`src/rtl/conv_accel_pkg.sv`:
```
// Shared types and helpers for the 1-D convolution accelerator.
package conv_accel_pkg;

  typedef enum logic [0:0] {
    S_IDLE    = 1'b0,
    S_COMPUTE = 1'b1
  } state_t;

  localparam int CA_DW    = 32;
  localparam int CA_ACC_W = 64;

  // Index width for an n-entry array; never narrower than one bit.
  function automatic int idx_w(input int n);
    return (n > 1) ? $clog2(n) : 1;
  endfunction

  function automatic logic signed [CA_ACC_W-1:0] sext_prod(
    input logic signed [CA_DW-1:0] a,
    input logic signed [CA_DW-1:0] b
  );
    logic signed [2*CA_DW-1:0] p;
    p = a * b;
    return CA_ACC_W'(p);
  endfunction

endpackage

```
`src/rtl/conv_accel_if.sv`:
```
// Host-side bus of the convolution accelerator: word writes, result pops, status.
interface conv_accel_if #(
  parameter int DW    = 32,
  parameter int ACC_W = 64
);
  logic [31:0]      addr;
  logic             en_w;
  logic [DW-1:0]    data_in;
  logic             en_r;
  logic [ACC_W-1:0] data_out;
  logic             out_empty;
  logic             out_full;
  logic             busy;
  logic             done;
  logic             wr_err;

  modport master (
    output addr, en_w, data_in, en_r,
    input  data_out, out_empty, out_full, busy, done, wr_err
  );

  modport slave (
    input  addr, en_w, data_in, en_r,
    output data_out, out_empty, out_full, busy, done, wr_err
  );
endinterface

```
`src/rtl/accel_out_fifo.sv`:
```
// Synchronous first-word-fall-through result FIFO; head reads 0 while empty.
module accel_out_fifo #(
  parameter int W     = 64,
  parameter int DEPTH = 4
) (
  input  logic         clk,
  input  logic         reset,
  input  logic         push,
  input  logic [W-1:0] push_data,
  input  logic         pop,
  output logic [W-1:0] head,
  output logic         empty,
  output logic         full
);
  localparam int AW = $clog2(DEPTH);

  logic [W-1:0] mem [DEPTH];
  logic [AW:0]  wp, rp;
  logic         pop_ok, push_ok;

  assign empty   = (wp == rp);
  assign full    = (wp[AW] != rp[AW]) && (wp[AW-1:0] == rp[AW-1:0]);
  assign pop_ok  = pop && !empty;
  // A full FIFO still takes a push when a pop frees the head slot in the same cycle.
  assign push_ok = push && (!full || pop_ok);
  assign head    = empty ? '0 : mem[rp[AW-1:0]];

  always_ff @(posedge clk or posedge reset) begin
    if (reset) begin
      wp <= '0;
      rp <= '0;
    end else begin
      if (push_ok) wp <= wp + 1'b1;
      if (pop_ok)  rp <= rp + 1'b1;
    end
  end

  always_ff @(posedge clk) begin
    if (push_ok) mem[wp[AW-1:0]] <= push_data;
  end
endmodule

```
`src/rtl/conv_accel_engine.sv`:
```
// Memory-mapped 1-D convolution engine: slot load, tap-serial MAC, FIFO output.
// Define CONV_ACCEL_RELU_EN to clamp negative results to zero before they are queued.
module conv_accel_engine
  import conv_accel_pkg::*;
#(
  parameter int DW          = 32,
  parameter int ACC_W       = 64,
  parameter int N_DATA      = 4,
  parameter int N_TAPS      = 3,
  parameter int FILT_BASE   = 60,
  parameter int OFIFO_DEPTH = 4
) (
  input  logic        clk,
  input  logic        reset,
  conv_accel_if.slave bus
);
  localparam int N_OUT = N_DATA - N_TAPS + 1;
  localparam int DIW   = idx_w(N_DATA);
  localparam int FIW   = idx_w(N_TAPS);
  localparam int JW    = idx_w(N_OUT);

  state_t state;

  logic [DW-1:0]           data_q [N_DATA];
  logic [DW-1:0]           filt_q [N_TAPS];
  logic [N_DATA-1:0]       dvalid, dset;
  logic [N_TAPS-1:0]       fvalid, fset;
  logic [JW-1:0]           j;
  logic [FIW-1:0]          k;
  logic signed [ACC_W-1:0] acc, prod, acc_nx, push_data;
  logic [31:0]             word;
  logic                    is_data, is_filt, all_set;
  logic [DIW-1:0]          d_idx, di;
  logic [FIW-1:0]          f_idx;
  logic [DW-1:0]           d_sel, f_sel;
  logic                    last_tap, last_out, push_req, stall;
  logic                    fifo_full, fifo_empty;
  logic                    done_q, wr_err_q;

  assign word    = {2'b00, bus.addr[31:2]};
  assign is_data = word < 32'(N_DATA);
  assign is_filt = (word >= 32'(FILT_BASE)) && (word < 32'(FILT_BASE + N_TAPS));
  assign d_idx   = word[DIW-1:0];
  assign f_idx   = FIW'(word - 32'(FILT_BASE));

  always_comb begin
    dset = '0;
    fset = '0;
    if (bus.en_w && state == S_IDLE) begin
      if (is_data) dset[d_idx] = 1'b1;
      if (is_filt) fset[f_idx] = 1'b1;
    end
  end

  // The write that fills the last slot counts toward starting the run.
  assign all_set = (&(dvalid | dset)) && (&(fvalid | fset));

  assign di    = DIW'(j) + DIW'(k);
  assign d_sel = data_q[di];
  assign f_sel = filt_q[k];

  generate
    if (DW == CA_DW && ACC_W == CA_ACC_W) begin : g_pkg_mul
      assign prod = sext_prod(d_sel, f_sel);
    end else begin : g_gen_mul
      assign prod = ACC_W'(signed'(d_sel)) * ACC_W'(signed'(f_sel));
    end
  endgenerate

  assign acc_nx = ((k == '0) ? '0 : acc) + prod;

`ifdef CONV_ACCEL_RELU_EN
  assign push_data = acc_nx[ACC_W-1] ? '0 : acc_nx;
`else
  assign push_data = acc_nx;
`endif

  assign last_tap = (k == FIW'(N_TAPS - 1));
  assign last_out = (j == JW'(N_OUT - 1));
  assign push_req = (state == S_COMPUTE) && last_tap;
  // Hold the MAC while the result has nowhere to go; a same-cycle pop makes room.
  assign stall    = push_req && fifo_full && !bus.en_r;

  always_ff @(posedge clk or posedge reset) begin
    if (reset) begin
      state    <= S_IDLE;
      dvalid   <= '0;
      fvalid   <= '0;
      j        <= '0;
      k        <= '0;
      acc      <= '0;
      done_q   <= 1'b0;
      wr_err_q <= 1'b0;
    end else begin
      done_q <= 1'b0;
      case (state)
        S_IDLE: begin
          dvalid <= dvalid | dset;
          fvalid <= fvalid | fset;
          if (all_set) begin
            state <= S_COMPUTE;
            j     <= '0;
            k     <= '0;
          end
        end
        default: begin
          if (bus.en_w && (is_data || is_filt)) wr_err_q <= 1'b1;
          if (!stall) begin
            acc <= acc_nx;
            if (last_tap) begin
              k <= '0;
              if (last_out) begin
                state  <= S_IDLE;
                done_q <= 1'b1;
                dvalid <= '0;
                fvalid <= '0;
                j      <= '0;
              end else begin
                j <= j + 1'b1;
              end
            end else begin
              k <= k + 1'b1;
            end
          end
        end
      endcase
    end
  end

  always_ff @(posedge clk) begin
    if (state == S_IDLE && bus.en_w) begin
      if (is_data) data_q[d_idx] <= bus.data_in;
      if (is_filt) filt_q[f_idx] <= bus.data_in;
    end
  end

  accel_out_fifo #(
    .W     (ACC_W),
    .DEPTH (OFIFO_DEPTH)
  ) u_ofifo (
    .clk       (clk),
    .reset     (reset),
    .push      (push_req),
    .push_data (push_data),
    .pop       (bus.en_r),
    .head      (bus.data_out),
    .empty     (fifo_empty),
    .full      (fifo_full)
  );

  assign bus.out_empty = fifo_empty;
  assign bus.out_full  = fifo_full;
  assign bus.busy      = (state == S_COMPUTE);
  assign bus.done      = done_q;
  assign bus.wr_err    = wr_err_q;
endmodule

```
`src/flat_wrapper.sv`:
```
// flat-port wrapper written by rule: the top's interface ports become plain ports
module conv_accel_engine_flat import conv_accel_pkg::*;
#(
  parameter int DW          = 32,
  parameter int ACC_W       = 64,
  parameter int N_DATA      = 4,
  parameter int N_TAPS      = 3,
  parameter int FILT_BASE   = 60,
  parameter int OFIFO_DEPTH = 4
)
  (clk, reset, bus_addr, bus_en_w, bus_data_in, bus_en_r, bus_data_out, bus_out_empty, bus_out_full, bus_busy, bus_done, bus_wr_err);
  conv_accel_if #(.DW(DW), .ACC_W(ACC_W)) bus_i ();
  input  logic clk;
  input  logic reset;
  input wire logic [$bits(bus_i.addr)-1:0] bus_addr;
  input wire logic [$bits(bus_i.en_w)-1:0] bus_en_w;
  input wire logic [$bits(bus_i.data_in)-1:0] bus_data_in;
  input wire logic [$bits(bus_i.en_r)-1:0] bus_en_r;
  output wire logic [$bits(bus_i.data_out)-1:0] bus_data_out;
  output wire logic [$bits(bus_i.out_empty)-1:0] bus_out_empty;
  output wire logic [$bits(bus_i.out_full)-1:0] bus_out_full;
  output wire logic [$bits(bus_i.busy)-1:0] bus_busy;
  output wire logic [$bits(bus_i.done)-1:0] bus_done;
  output wire logic [$bits(bus_i.wr_err)-1:0] bus_wr_err;
  assign bus_i.addr = bus_addr;
  assign bus_i.en_w = bus_en_w;
  assign bus_i.data_in = bus_data_in;
  assign bus_i.en_r = bus_en_r;
  assign bus_data_out = bus_i.data_out;
  assign bus_out_empty = bus_i.out_empty;
  assign bus_out_full = bus_i.out_full;
  assign bus_busy = bus_i.busy;
  assign bus_done = bus_i.done;
  assign bus_wr_err = bus_i.wr_err;
  conv_accel_engine #(.DW(DW), .ACC_W(ACC_W), .N_DATA(N_DATA), .N_TAPS(N_TAPS), .FILT_BASE(FILT_BASE), .OFIFO_DEPTH(OFIFO_DEPTH)) u_core (.clk(clk), .reset(reset), .bus(bus_i));
endmodule
```
`config.mk`:
```
export PLATFORM = asap7
export DESIGN_NAME = conv_accel_engine_flat
export DESIGN_NICKNAME = d
export VERILOG_FILES = /design/src/rtl/conv_accel_pkg.sv /design/src/rtl/conv_accel_if.sv /design/src/rtl/accel_out_fifo.sv /design/src/rtl/conv_accel_engine.sv /design/src/flat_wrapper.sv
export SDC_FILE = /design/constraint.sdc
export NUM_CORES = 2
export LEC_CHECK = 0
export BUFFER_PORTS_ARGS = -buffer_cell BUFx2_ASAP7_75t_R
export CORE_MARGIN = 2.5
export CORE_UTILIZATION = 58
export CORNER = BC
export CTS_CLUSTER_SIZE = 28
export DETAILED_ROUTE_END_ITERATION = 12
export GPL_TIMING_DRIVEN = 0
export PLACE_DENSITY = 0.88
export SLEW_MARGIN = 20
export SYNTH_ARGS = -nofsm -noshare
export SYNTH_HDL_FRONTEND = slang
export SYNTH_SLANG_ARGS = --single-unit
```
`constraint.sdc`:
```
# times in ps, capacitances in fF
create_clock -name clk -period 940 [get_ports clk]
set_input_delay 94 -clock clk [delete_from_list [all_inputs] [get_ports clk]]
set_output_delay 94 -clock clk [all_outputs]
set_load 5 [all_outputs]
```
==> results.yml <==
run_status:
  status: "complete, but fails checks"
  violations: "negative setup slack"
job:
  cap_violations: 0
synthesis:
  ys.flop_type: "DFFHQNx1"
  avgSynthCellArea_sq_um: 0.113
  ys_seq_elements: 563
  syn_area_sq_um: 963
  ys_async_sr_fraction: 0.147
  synthCells: 8540
  yosys_warnings: 1
  ys_types: 46
  yosysSeqAreaShare: 0.178
place:
  place_ws_ps: -108
  post-dp-hpwl_mm: 21.6
  place_area_sq_um: 988
  place.gp.congestion: 0.697
  place_inst: 9133
  io_buffers: 133
critical_path:
  worst-path-stages: 39
  crit_buf_inv: 17
  critical_path.top_delay_family: "adder cells"
  reg2reg_to: "u_core.u_ofifo.mem[0][57]"
  critPathLaunchType: "flop"
  slowest_delay_ps: 56
  worst_r2r_path_depth: 39
  required_ps: 1022
  r2r-start: "u_core.k[0]"
  startpoint: "u_core.k[0]"
  crit_arrival_ps: 1031
  r2r_slack_ps: -8
  endpoint: "u_core.u_ofifo.mem[0][57]"
  path_class: "reg2reg"
  slowest_stage: "FAx1"
  critPathCaptureType: "flop"
  cp_max_fo: 10
floorplan:
  fp.dieH_um: 45.7
  dieArea_sq_um: 2090
  die_w_um: 45.7
  start_util: 0.585
  core-area_sq_um: 1650
  num_rows: 150
  ios: 137
timing:
  slew_violations: 0
  slew_headroom: 0.459
  hold_violations: 0
  setup_viol: 14
  tightest_slew_ps: 173
  skew_ps: 14.1
  setup-tns-final_ps: -52.1
  max_freq_mhz: 1050
  rsz0062_at_grt: "true"
  fin_crit_sh: 1.01
  finalCriticalPeriod_ps: 948
  fin_ws_ps: -8.17
power_and_ir_drop:
  combPwrFrac: 0.309
  swShare: 0.329
  pwr_density_cell_nw_per_um2: 2180
  irDropWorstVdd_v: 0.00216
  seqPwrFrac: 0.373
  p_int_mw: 1.53
  clkPwrFrac: 0.319
  p_leak_nw: 865
  p_total_mw: 2.27
  p_sw_uw: 748
clock_tree:
  cts.sinks: 563
  ctsHoldBuffers: 0
  clk_path_buf_depth: 3
  clk_latency_ps: 92
  cts_buffers: 29
  path_clk_slew_ps: 18
  h-tree-depth: 1
  cts-root-buf: "BUFx8"
  cts_tree: "done"
grt:
  grt_max_degree: 33
  overflow: 0
  first_global_vias: 67957
  track_usage: 0.144
  grt_first_pass_wirelength_mm: 38.3
detailed_routing:
  drt-total-wl_mm: 26.7
  drt_pass1_iterations: 7
  viasPerCell: 7.80
  vias: 74170
  ant_nets: 0
  drc_errors: 0
  drt-wirelength-per-cell_um: 2.81
  dr.first_iter.drc_count: 2245
cells_and_area:
  fill_cells: 6520
  regArea_sq_um: 171
  nets: 10272
  multiInputGateArea_sq_um: 668
  syn2layout_area_growth_pct: 8.44
  layoutNonFillerInstCount: 9515
  postLayoutCellArea_sq_um: 1040
  drive_gt1_frac: 0.372
  final_common_cell: "INVx1"
  antenna_cells: 0
  final_cell_mix: "INVx1, FAx1, AND2x2, NAND2x1, DFFHQNx1"
worst_hold_path:
  hold_class: "in2async"
[synth_stat cells, types with 8 or more instances]
cell         number  share of area
INVx1          2061          0.094
FAx1           1088           0.23
AND2x2          954          0.087
NAND2x1         872          0.079
BUFx2           485          0.037
DFFHQNx1        480           0.15
OA21x2          448          0.047
AO21x1          390          0.035
NOR2x1          294          0.027
XNOR2x2         241          0.040
OA211x2         233          0.028
XOR2x2          198          0.033
MAJx2           111          0.015
OR3x1           104         0.0094
AND3x1           91         0.0083
OR2x2            87         0.0079
DFFASRHQNx1      83          0.033
OAI21x1          75         0.0091
AOI21x1          63         0.0076
OR4x1            50         0.0053
AO211x2          24         0.0058
AND4x1           13         0.0014
AND5x1           11         0.0013
AO32x1           11         0.0013
OR5x1             9         0.0011
AO31x2            8         0.0019
BUFx3             8        0.00073
[worst min path at each step]
stage | to | depth (start not counted) | slack (ps)
3_5_place_dp | u_core.fvalid[1] | 1 | 39
2_1_floorplan | u_core.u_ofifo.mem[1][5] | 1 | 36
3_3_place_gp | u_core.dvalid[2] | 1 | 38
4_1_cts | u_core.acc[11] | 2 | 11
6_report | u_core.acc[11] | 2 | 19
5_1_grt | u_core.acc[9] | 2 | 16
[power by group through the flow]
stage          Clock (mW)  Combinational (mW)  Sequential [mW]
2_1_floorplan           0               0.527            0.878
3_3_place_gp            0               0.699            0.879
3_5_place_dp            0               0.706            0.879
4_1_cts             0.724               0.707            0.849
5_1_grt             0.744               0.730            0.847
6_report            0.725               0.702            0.848
[cell families after synthesis]
family	share of synthesized area
compound gates	0.141
buf+inv	0.132
simple gates	0.230
xor+xnor	0.0737
flops	0.178
fa+ha+maj	0.246
other cells	0.0000454
[through the flow]
stage | utilization | hold slack (ps)
CTS | 0.619 | 10.6
detailed placement | 0.600 | 38.6
finish | 0.634 | 18.9
floorplan | - | 35.5
global placement | 0.600 | 38.1
global route | 0.634 | 16.2
[registers in the layout, indices dropped and copies added, names as in the netlist, 2 cells and up]
name and count:
u_core.fvalid 3, u_core.acc 64, u_core.data_q 128, u_core.u_ofifo.wp 3, u_core.u_ofifo.rp 3, u_core.u_ofifo.mem 256, u_core.k 2, u_core.dvalid 4
u_core.filt_q 96
[layer usage]
metal | share of wire | vias to the layer above | GRT usage | wire length [um]
M2 | 0.24 | 40422 | 0.294 | 6500
M7 | 0.0029 | - | 0.00181 | 77
M6 | 0.0042 | 35 | 0.00137 | 112
M3 | 0.49 | 8273 | 0.297 | 13200
M1 | - | 24099 | - | -
M4 | 0.20 | 1244 | 0.0675 | 5360
M5 | 0.056 | 97 | 0.0436 | 1510
[area by class of cell]
cell class,count,area share
multi-input combinational,5421,0.639
buffer,485,0.0435
inverter,2061,0.0864
sequential,563,0.164
clock inverter,12,0.00249
clock buffer,42,0.0112
tap,376,0.0105
tie,83,0.00348
timing repair buffer,472,0.0388
[repair_timing]
action,4_1_cts,5_1_grt
pin swaps,185,294
gates resized for setup,257,198
endpoints found under the hold margin,0,0
gates cloned,2,12
setup buffers,135,190
endpoints found under the setup margin,226,176
No activity file was read; power rests on OpenSTA's default activity.
